<file path="src/rtl/spi_reg_ctrl.sv">
// spi_reg_ctrl: turns the SPI byte stream into register-bus transactions
// Byte 0 is {rw, addr}; later bytes are write data or read dummies.
module spi_reg_ctrl #(
  parameter int ADDR_W = 7,
  parameter bit AUTO_INC = 1'b1,
  parameter logic [7:0] STATUS_BYTE = 8'hA5
) (
  input  logic              sysClk,
  input  logic              usrReset,
  input  logic              SS,
  input  logic              rxValid,
  input  logic [7:0]        rx,
  output logic [7:0]        tx,
  output logic [ADDR_W-1:0] regAddr,
  output logic [7:0]        regWrData,
  output logic              regWe,
  output logic              regRe,
  input  logic [7:0]        regRdData,
  output logic              busy,
  output logic              msgDone
);
  typedef enum logic [2:0] {IDLE, CMD, WRITE, RD_WAIT, READ} state_t;
  localparam logic [ADDR_W-1:0] INC = ADDR_W'(AUTO_INC);
  state_t state, state_n;
  logic [2:0] ss_r;
  logic ss_fall, ss_rise, we_n, re_n, done_n, re_d;
  logic [ADDR_W-1:0] addr, addr_n, ra_n;
  logic [7:0] tx_n, wd_n;
  assign busy    = ~ss_r[1];
  assign ss_fall = ss_r[2:1] == 2'b10;
  assign ss_rise = ss_r[2:1] == 2'b01;
  always_ff @(posedge sysClk or posedge usrReset)
    if (usrReset) begin
      ss_r      <= 3'b111;
      state     <= IDLE;
      addr      <= '0;
      tx        <= STATUS_BYTE;
      regAddr   <= '0;
      regWrData <= '0;
      regWe     <= 1'b0;
      regRe     <= 1'b0;
      re_d      <= 1'b0;
      msgDone   <= 1'b0;
    end else begin
      ss_r      <= {ss_r[1:0], SS};
      state     <= state_n;
      addr      <= addr_n;
      tx        <= tx_n;
      regAddr   <= ra_n;
      regWrData <= wd_n;
      regWe     <= we_n;
      regRe     <= re_n;
      re_d      <= regRe;
      msgDone   <= done_n;
    end
  // Strobes are registered from the rxValid cycle, so a byte landing with ss_rise still completes.
  always_comb begin
    state_n = state;
    addr_n  = addr;
    ra_n    = regAddr;
    wd_n    = regWrData;
    tx_n    = tx;
    we_n    = 1'b0;
    re_n    = 1'b0;
    done_n  = 1'b0;
    case (state)
      IDLE: tx_n = STATUS_BYTE;
      CMD:
        if (regRe) state_n = RD_WAIT;
        else if (rxValid) begin
          addr_n  = rx[ADDR_W-1:0];
          ra_n    = addr_n;
          re_n    = rx[7];
          state_n = rx[7] ? CMD : WRITE;
        end
      WRITE:
        if (rxValid) begin
          we_n   = 1'b1;
          wd_n   = rx;
          ra_n   = addr;
          addr_n = addr + INC;
        end
      RD_WAIT: begin
        tx_n    = regRdData;
        state_n = READ;
      end
      READ: begin
        tx_n = re_d ? regRdData : tx;
        if (rxValid) begin
          addr_n = addr + INC;
          ra_n   = addr_n;
          re_n   = 1'b1;
        end
      end
      default: state_n = IDLE;
    endcase
    if (ss_rise) begin
      state_n = IDLE;
      tx_n    = STATUS_BYTE;
      done_n  = state == WRITE || state == RD_WAIT || state == READ;
    end else if (ss_fall) state_n = CMD;
  end
endmodule

</file>
<file path="config.mk">
export PLATFORM = ihp-sg13g2
export DESIGN_NAME = spi_reg_ctrl
export DESIGN_NICKNAME = d
export VERILOG_FILES = /design/src/rtl/spi_reg_ctrl.sv
export SDC_FILE = /design/constraint.sdc
export NUM_CORES = 1
export LEC_CHECK = 0
export ABC_AREA = 1
export CAP_MARGIN = 40
export CORE_ASPECT_RATIO = 1.1
export CORE_UTILIZATION = 35
export DETAILED_ROUTE_END_ITERATION = 8
export DONT_BUFFER_PORTS = 1
export REMOVE_ABC_BUFFERS = 1
export SLEW_MARGIN = 10
export SYNTH_ARGS = -nofsm -noshare
export SYNTH_HDL_FRONTEND = slang
export SYNTH_SLANG_ARGS = --single-unit
</file>
<file path="constraint.sdc">
create_clock -name sysClk -period 1.6 [get_ports sysClk]
set_input_delay 0 -clock sysClk [delete_from_list [all_inputs] [get_ports sysClk]]
set_output_delay 0 -clock sysClk [all_outputs]
set_load 0.02 [all_outputs]
</file>
-- Word-level counts from Yosys, hierarchy flattened
Cells that the tools add are included.
- register bits: 40
- input port bits: 20
- output and inout port bits: 27
- word-level logic and storage cells: 60
- add/subtract/negate cells: 1
- equal/unequal tests: 14
- mux-type cells: 21
- bitwise gates (word level): 1
- reductions and logical operators: 13
- operators with widths (kind ; number):
    $mux 7 ; 4
    $pmux 8 s3 ; 1
    $pmux 7 s3 ; 1
    $mux 8 ; 2
    $pmux 7 s2 ; 1
    $mux 3 ; 4
    $pmux 3 s3 ; 1
    $ne 2x2->1 const B ; 4
    $add 7x1->7 const B ; 1
    $eq 3x2->1 const B ; 2
    $reduce_and 2->1 ; 3
    $mux 1 ; 5
    $ne 5x5->1 const B ; 1
    $reduce_and 5->1 ; 1
    $reduce_and 4->1 ; 1
    $reduce_bool 4->1 ; 1
    $eq 3x1->1 const B ; 1
    $eq 3x3->1 const B ; 1
    $logic_not 3->1 ; 1
    $ne 3x1->1 const B ; 1
    $ne 3x3->1 const B ; 1
    $reduce_bool 3->1 ; 1
    $reduce_or 3->1 ; 1
    $eq 2x1->1 const B ; 1
    other kinds (8) ; 9

-- Longest topological paths before layout
Gate-level depths: netlist of the first run.
- depth after elaboration: 6
- depth in mapped cells: 10
- gate-level depth less buffers: 9

-- Worst setup path before layout of the first run
Ideal clock, no wire load.
- kind: flip-flop to flip-flop
- from: register state[1]
- to: register regAddr[1]
- setup time: 0.126 ns
- arrival time: 0.957 ns
- required time: 1.474 ns
- slack: 0.517 ns
- stages on the path, launching flop included: 11
- path buffers: 2
- clock period less this slack: 1.083 ns
- cell sequence: dfrbpq_1 inv_2 nor3_2 inv_4 nand2_2 o21ai_1 buf_4 inv_4 buf_16 nand2_2 o21ai_1
- cells in the longest elaborated chain, start to end: 3
- elaborated cells between the ends (all ways): 10
- those cells by class: eq/ne: 7; mux: 1; reduce/logical: 2
- RTL lines (what ; RTL line ; RTL):
    from (decl) ; 24 ; state_t state, state_n;
    from (signal assigned) ; 46 ; state <= state_n;
    $eq 3x1->1, or another cell as far along ; 66 ; case (state)
    $ne 2x2->1 (no line) or $reduce_bool 3->1 (tied branches) ; - ;
    $reduce_and 5->1 (no line) ; - ;
    to (signal assigned) ; 49 ; regAddr <= ra_n;
    to (decl) ; 14 ; output logic [ADDR_W-1:0] regAddr,
Several ways; a longest one is shown, not always the timed one.
A chain may end at the register's enable or synchronous reset.

-- Worst setup path in the final report of the first run
- from: register state[1]
- to: register addr[2]
- cells in the longest elaborated chain, start to end: 4
- elaborated cells between the ends (all ways): 10
- those cells by class: eq/ne: 6; mux: 1; reduce/logical: 3
- RTL lines (what ; RTL line ; RTL):
    $eq 3x2->1 or $eq 3x3->1 (tied branches) ; 66 ;
    $reduce_or 2->1 (no line) ; - ;
    $ne 2x1->1 (no line) or $reduce_bool 2->1 (tied branches) ; - ;
    $reduce_and 4->1 (no line) ; - ;
    to (signal assigned) ; 47 ; addr <= addr_n;
    to (decl) ; 27 ; logic [ADDR_W-1:0] addr, addr_n, ra_n;
Several ways; a longest one is shown, not always the timed one.

==> results of run 1 <==
-- report_power, final --
part / switching [mW] / internal, mW
registers: 0.272 / 1.74
clock network: 0.207 / 0.206
logic: 0.304 / 0.222
-- flip-flops by register name (all words and copies together) (netlist names) --
name       cells
addr           7
msgDone        1
re_d           1
regAddr        7
regRe          1
regWe          1
regWrData      8
ss_r           3
state          3
tx             8
-- cells in the mapped netlist (all sizes together) --
master	count
a21oi	25
a22oi	4
buf	4
dfrbpq	40
inv	36
mux2	1
nand2	41
nand2b	2
nand3	6
nand3b	1
nand4	1
nor2	31
nor2b	3
nor3	3
o21ai	26
xnor2	3
-- worst max path at each step --
| stage | end | slack (ns) |
|---|---|---|
| 6_report | addr[2] | 0.34 |
| 5_1_grt | addr[6] | 0.21 |
| 4_1_cts | addr[1] | 0.34 |
| 3_5_place_dp | addr[6] | 0.36 |
| 3_3_place_gp | addr[6] | 0.37 |
| 2_1_floorplan | regAddr[4] | 0.20 |
-- layer usage --
metal	global-route usage, %	vias up
Metal3	7.949	19
Metal5	0	-
Metal4	0	0
Metal1	-	841
Metal2	13.08	704
-- through the flow --
stage / setup WS [ns] / utilization (%) / hold WS, ns / power [mW] / area [µm²]
after floorplan: 0.2045 / - / 0.05084 / 2.361 / 3495
after global placement: 0.3670 / 36.80 / 0.05309 / 2.516 / 3605
after detailed placement: 0.3588 / 36.80 / 0.05470 / 2.530 / 3605
after CTS: 0.3418 / 41.30 / 0.1629 / 2.983 / 4046
after global routing: 0.2094 / 41.30 / 0.1597 / 3.121 / 4046
final: 0.3381 / 41.30 / 0.1768 / 2.950 / 4046
-- repair_timing --
item,CTS,global route
hold endpoints to repair,28,0
hold buffers,19,0
resized for setup,0,0
setup buffers,0,0
endpoints found under the setup margin,0,0
-- layout make-up --
| cell class | instances | share of cell area (%) |
|---|---|---|
| inverters | 36 | 5.202 |
| multi-input cells | 147 | 32.74 |
| repair buffers | 34 | 10.40 |
| flip-flops and latches | 40 | 48.43 |
| clock buffers | 9 | 3.229 |
-- worst max-delay path, cell delays in order (launching register included) --
cell             delay [ns]
sg13g2_dfrbpq_1        0.24
sg13g2_nor2_1          0.09
sg13g2_nand2_2         0.08
sg13g2_nand2_2         0.11
sg13g2_o21ai_1         0.26
sg13g2_buf_1           0.23
sg13g2_nand2_1         0.08
sg13g2_o21ai_1         0.05
-- cells by family after synthesis --
family,after synthesis,synth area share [%]
buf+inv,40,8.447
xor+xnor,3,1.214
flops,40,54.63
compound gates,55,14.72
mux,1,0.5058
simple gates,88,20.49
==> impl_metrics.prom, run 1 <==
# TYPE chip_impl_metric gauge
chip_impl_info{name="outcome",value="finished clean"} 1
chip_impl_info{name="timing.hold.worst.class",value="in -> reg"} 1
chip_impl_metric{name="register_area",unit="mm²"} 0.001960
chip_impl_info{name="type_of_the_worst_setup_path",value="reg -> reg"} 1
chip_impl_info{name="min-delay-start",value="SS"} 1
chip_impl_metric{name="boundaryPins",unit=""} 47
chip_impl_metric{name="starting_utilization_of_the_core_area",unit="%"} 36.61
chip_impl_metric{name="antennaDiodeCount",unit=""} 0
chip_impl_metric{name="grt_antenna_before_repair",unit=""} 0
chip_impl_metric{name="total_number_of_clock_tree_sinks",unit=""} 40
chip_impl_metric{name="drv_slew",unit=""} 0
chip_impl_info{name="rr_endpoint",value="addr[2]"} 1
chip_impl_metric{name="core_region_area",unit="mm²"} 0.009798
chip_impl_metric{name="place.detailed.instances",unit=""} 238
chip_impl_metric{name="tightestPinTransition",unit="ns"} 0.3243
chip_impl_metric{name="nNetsFinal",unit=""} 288
chip_impl_metric{name="fillers",unit=""} 619
chip_impl_info{name="rsz0062_at_grt",value="no"} 1
chip_impl_metric{name="weighted_congestion_reported_at_the_end_of_routability_driven_placement",unit=""} 0.4774
chip_impl_metric{name="seq_area_frac_synth",unit="%"} 54.63
chip_impl_metric{name="setup.reg_to_reg.worst_slack",unit="ns"} 0.34
chip_impl_metric{name="hold_depth",unit=""} 2
chip_impl_info{name="worstHoldEndpoint",value="ss_r[0]"} 1
chip_impl_metric{name="area_of_the_multi_input_gates",unit="mm²"} 0.001325
chip_impl_metric{name="worstPathRequired",unit="ns"} 1.69
chip_impl_metric{name="final_hold_viol_count",unit=""} 0
chip_impl_metric{name="synthesis.instances",unit=""} 227
chip_impl_metric{name="period_needed",unit="ns"} 1.262
chip_impl_metric{name="total_global_routing_overflow",unit=""} 0
chip_impl_metric{name="first_global_vias",unit=""} 1590
chip_impl_info{name="worst_setup_path_startpoint",value="state[1]"} 1
chip_impl_metric{name="syn_area_per_cell",unit="µm²"} 15.80
chip_impl_metric{name="cts_inserted_buffers",unit=""} 9
chip_impl_metric{name="syn_to_final_growth",unit="%"} 12.80
chip_impl_metric{name="antenna_left",unit=""} 0
chip_impl_info{name="tritoncts_clock_tree",value="built"} 1
chip_impl_info{name="worstSetupEndpointType",value="register"} 1
chip_impl_metric{name="worst_slew_margin_rel",unit="%"} 87.07
chip_impl_info{name="top_cells_by_area_synth",value="sg13g2_dfrbpq_1, sg13g2_nand2_1, sg13g2_o21ai_1"} 1
chip_impl_metric{name="total_drc_errors_in_the_routed_layout",unit=""} 0
chip_impl_metric{name="drive_gt1_share",unit="%"} 12.41
chip_impl_info{name="layout_commonest_cell",value="sg13g2_dfrbpq_1"} 1
chip_impl_metric{name="peakVddDrop",unit="µV"} 8164
chip_impl_metric{name="finalSetupViolations",unit=""} 0
chip_impl_metric{name="syn-cell-area",unit="mm²"} 0.003587
chip_impl_metric{name="finalWirelength",unit="mm"} 6.481
chip_impl_metric{name="timing.critical_path.fanout_max",unit=""} 8
chip_impl_metric{name="power.density_cell_area",unit="mW/mm²"} 729.1
chip_impl_metric{name="die_h",unit="µm"} 141.2
chip_impl_metric{name="post-synth-top-area-fraction",unit="%"} 54.63
chip_impl_metric{name="cts.reportedPaths.clkPinSlew",unit="ns"} 0.04
chip_impl_metric{name="detail_route.iter0.violations",unit=""} 82
chip_impl_metric{name="first_pass_detailed_route_iteration_total",unit=""} 4
chip_impl_metric{name="place.port_buffers",unit=""} 0
chip_impl_info{name="worstSetupStartpointType",value="register"} 1
chip_impl_metric{name="detailed_place_hpwl",unit="mm"} 5.081
chip_impl_metric{name="synth.lib_cells_used.distinct",unit=""} 25
chip_impl_metric{name="vias",unit=""} 1564
chip_impl_metric{name="amount_of_wire_on_metal3_after_detailed_routing",unit="mm"} 3.001
chip_impl_metric{name="drt-metal2-wl",unit="mm"} 3.364
chip_impl_metric{name="yosysWarningCount",unit=""} 1
chip_impl_metric{name="routed_wire_length_per_instance",unit="µm"} 24.36
chip_impl_metric{name="clock-skew-final",unit="ns"} 0.003785
chip_impl_info{name="yosys.area.top_type",value="sg13g2_dfrbpq_1"} 1
chip_impl_metric{name="cts_max_level",unit=""} 3
chip_impl_metric{name="arr_time_crit_path",unit="ns"} 1.36
chip_impl_metric{name="floorplan.tapcells",unit=""} 0
chip_impl_info{name="most-common-layout-cells",value="sg13g2_dfrbpq_1, sg13g2_nand2_1, sg13g2_inv_1"} 1
chip_impl_info{name="launching_point_of_the_worst_reg2reg_path",value="state[1]"} 1
chip_impl_metric{name="groute.usage.overall",unit="%"} 5.083
chip_impl_metric{name="die_footprint",unit="mm²"} 0.01857
chip_impl_metric{name="fmax",unit="GHz"} 0.7924
chip_impl_metric{name="die_w",unit="µm"} 131.5
chip_impl_metric{name="grt_first_pass_wirelength",unit="mm"} 10.07
chip_impl_metric{name="worst-r2r-cell-count",unit=""} 7
chip_impl_info{name="cts_root_buf",value="sg13g2_buf_4"} 1
chip_impl_metric{name="cap_violations",unit=""} 0
chip_impl_metric{name="largest_net_degree_at_the_start_of_global_routing",unit=""} 9
chip_impl_metric{name="tns",unit="ns"} 0
chip_impl_metric{name="viasPerCell",unit=""} 5.880
chip_impl_metric{name="finish.cell_count_without_fillers",unit=""} 266
chip_impl_metric{name="fanout_violations",unit=""} 0
chip_impl_metric{name="fp-row-count",unit=""} 27
chip_impl_info{name="highest_layer",value="Metal4"} 1
chip_impl_metric{name="clkLatencyLatePin",unit="ns"} 0.23
chip_impl_metric{name="ys_seq_elements",unit=""} 40
chip_impl_metric{name="p_leak",unit="nW"} 376.9
chip_impl_metric{name="final_min_period_over_clock_period",unit="%"} 78.87
chip_impl_metric{name="max-clock-path-buffers",unit=""} 2
chip_impl_metric{name="detailroute.wirelength.metal4",unit="µm"} 114
(Power assumes the default switching activity.)
==> run 2, diff against run 1 <==
==> constraint.sdc (replaced) <==
create_clock -name sysClk -period 1.3 [get_ports sysClk]
set_input_delay 0 -clock sysClk [delete_from_list [all_inputs] [get_ports sysClk]]
set_output_delay 0 -clock sysClk [all_outputs]
set_load 0.02 [all_outputs]
==> impl_metrics.prom, run 2 (same netlist as run 1, synthesis figures left out) <==
# TYPE chip_impl_metric gauge
chip_impl_metric{name="drive_gt1_share",unit="%"} 13.98
chip_impl_metric{name="die_h",unit="µm"} 141.2
chip_impl_info{name="cts_root_buf",value="sg13g2_buf_4"} 1
chip_impl_metric{name="grt_first_pass_wirelength",unit="mm"} 10.25
chip_impl_metric{name="nNetsFinal",unit=""} 301
chip_impl_metric{name="metal4_global_route_usage",unit="%"} 0
chip_impl_metric{name="design_area",unit="mm²"} 0.004168
chip_impl_info{name="type_of_the_worst_setup_path",value="reg -> reg"} 1
chip_impl_metric{name="worst_slew_margin_rel",unit="%"} 88.19
chip_impl_metric{name="antennaDiodeCount",unit=""} 0
chip_impl_metric{name="p_total",unit="mW"} 3.669
chip_impl_metric{name="viasPerCell",unit=""} 5.749
chip_impl_info{name="layout_commonest_cell",value="sg13g2_dfrbpq_1"} 1
chip_impl_metric{name="fanout_violations",unit=""} 0
chip_impl_metric{name="total_global_routing_overflow",unit=""} 0
chip_impl_metric{name="finalWirelength",unit="mm"} 6.528
chip_impl_metric{name="final_critical_path_setup_slack",unit="ns"} 0.1391
chip_impl_metric{name="place.port_buffers",unit=""} 0
chip_impl_metric{name="area_of_the_multi_input_gates",unit="mm²"} 0.001328
chip_impl_metric{name="final_min_period_over_clock_period",unit="%"} 89.30
chip_impl_info{name="worstSetupEndpointType",value="register"} 1
chip_impl_metric{name="fmax",unit="GHz"} 0.8614
chip_impl_metric{name="pre_cts_slack",unit="ns"} 0.05622
chip_impl_metric{name="weighted_congestion_reported_at_the_end_of_routability_driven_placement",unit=""} 0.4790
chip_impl_metric{name="p_leak",unit="nW"} 372.1
chip_impl_metric{name="grt_antenna_before_repair",unit=""} 0
chip_impl_info{name="reg_top3",value="regWrData x8, tx x8"} 1
chip_impl_metric{name="die_w",unit="µm"} 131.5
chip_impl_metric{name="cap_violations",unit=""} 0
chip_impl_info{name="tritoncts_clock_tree",value="built"} 1
chip_impl_info{name="worstSetupStartpointType",value="register"} 1
chip_impl_info{name="timing.hold.worst.class",value="in -> reg"} 1
chip_impl_metric{name="floorplan.tapcells",unit=""} 0
chip_impl_metric{name="power.density_cell_area",unit="mW/mm²"} 880.3
chip_impl_metric{name="metal3_track_demand_over_resource",unit="%"} 8.480
chip_impl_metric{name="clock-skew-final",unit="ns"} 0.004538
chip_impl_metric{name="total_drc_errors_in_the_routed_layout",unit=""} 0
chip_impl_metric{name="syn_to_final_growth",unit="%"} 16.19
chip_impl_metric{name="finalSetupViolations",unit=""} 0
chip_impl_metric{name="boundaryPins",unit=""} 47
chip_impl_metric{name="drv_slew",unit=""} 0
chip_impl_metric{name="tightestPinTransition",unit="ns"} 0.2960
chip_impl_metric{name="die_footprint",unit="mm²"} 0.01857
chip_impl_metric{name="groute.usage.overall",unit="%"} 5.166
chip_impl_metric{name="peakVddDrop",unit="µV"} 6641
chip_impl_metric{name="fp-row-count",unit=""} 27
chip_impl_metric{name="cts.reportedPaths.clkPinSlew",unit="ns"} 0.04
chip_impl_info{name="rsz0062_at_grt",value="no"} 1
chip_impl_metric{name="fillers",unit=""} 614
chip_impl_metric{name="antenna_left",unit=""} 0
chip_impl_metric{name="arr_time_crit_path",unit="ns"} 1.25
chip_impl_metric{name="routed_wire_length_per_instance",unit="µm"} 23.40
chip_impl_info{name="most-common-layout-cells",value="sg13g2_dfrbpq_1, sg13g2_nand2_1, sg13g2_inv_1"} 1
chip_impl_metric{name="clkLatencyLatePin",unit="ns"} 0.23
chip_impl_info{name="outcome",value="finished clean"} 1
chip_impl_metric{name="period_needed",unit="ns"} 1.161
chip_impl_metric{name="fin_worst_hold_slack",unit="ns"} 0.1753
chip_impl_metric{name="starting_utilization_of_the_core_area",unit="%"} 36.61
chip_impl_metric{name="cts_inserted_buffers",unit=""} 9
chip_impl_metric{name="vias",unit=""} 1604
chip_impl_metric{name="detailed_place_hpwl",unit="mm"} 5.079
chip_impl_metric{name="core_region_area",unit="mm²"} 0.009798
chip_impl_metric{name="dpl-instance-area",unit="mm²"} 0.003674
chip_impl_metric{name="post-route-util",unit="%"} 42.54
chip_impl_metric{name="largest_net_degree_at_the_start_of_global_routing",unit=""} 9
chip_impl_metric{name="cts_max_level",unit=""} 3
chip_impl_metric{name="timing.critical_path.fanout_max",unit=""} 6
chip_impl_metric{name="first_pass_detailed_route_iteration_total",unit=""} 4
chip_impl_info{name="top_usage_layer",value="Metal2"} 1
chip_impl_metric{name="worstPathRequired",unit="ns"} 1.38
chip_impl_metric{name="max-clock-path-buffers",unit=""} 2
chip_impl_metric{name="register_area",unit="mm²"} 0.001961
chip_impl_metric{name="final_hold_viol_count",unit=""} 0
chip_impl_metric{name="total_number_of_clock_tree_sinks",unit=""} 40
chip_impl_metric{name="detail_route.iter0.violations",unit=""} 126
chip_impl_metric{name="first_global_vias",unit=""} 1609
chip_impl_metric{name="metal2_usage",unit="%"} 12.74
-- run 2: cell types whose count changed in the layout (fill, tap and decap cells not counted), sizes merged --
cell / previous run / this run
buf: 24 / 37
-- run 2: repair_timing --
action | CTS | global route
resized for setup | 0 | 3
setup buffers | 0 | 4
endpoints found under the setup margin | 0 | 16
hold buffers | 19 | 0
hold endpoints to repair | 30 | 0
-- run 2: path summary, 6_finish.rpt --
kind / from / end / slack (ns) / cells past startpoint
max: state[0] / tx[1] / 0.14 / 6
min reg2reg: ss_r[0] / ss_r[1] / 0.20 / 0
max in group asynchronous: usrReset / re_d / 0.47 / 4
min: SS / ss_r[0] / 0.18 / 2
min in group asynchronous: usrReset / regAddr[5] / 0.35 / 2
max reg2reg: state[0] / tx[1] / 0.14 / 6
-- run 2: through the flow --
stage                     TNS [ns]  cells
after global placement           0    247
after global routing             0    279
final                            0    279
after floorplan            -0.6914    223
after CTS                        0    275
after detailed placement         0    247
-- run 2: report_power, final --
part           switching [mW]  internal [mW]  total (mW)
clock network           0.258          0.253       0.512
logic                   0.391          0.310       0.701
registers               0.315           2.14        2.46
total                   0.965           2.70        3.67
-- run 2: cell type report --
cell class	count	area share, %
inverters	36	5.050
clock buffers	9	3.135
multi-input cells	147	31.87
repair buffers	47	12.89
flip-flops and latches	40	47.06
-- run 2: worst max-delay path, cell delays in order, from the launching register on --
cell and delay [ns]:
sg13g2_dfrbpq_1 0.21, sg13g2_nor2_2 0.10, sg13g2_nand2_2 0.07, sg13g2_buf_1 0.13
sg13g2_nand2_1 0.10, sg13g2_nand3_1 0.25, sg13g2_o21ai_1 0.16
-- run 2: per-layer routing --
layer	part of all wire, %	wire length, µm
Metal3	47	3070
Metal4	1.5	101
Metal2	51	3349
Metal5	0.11	7
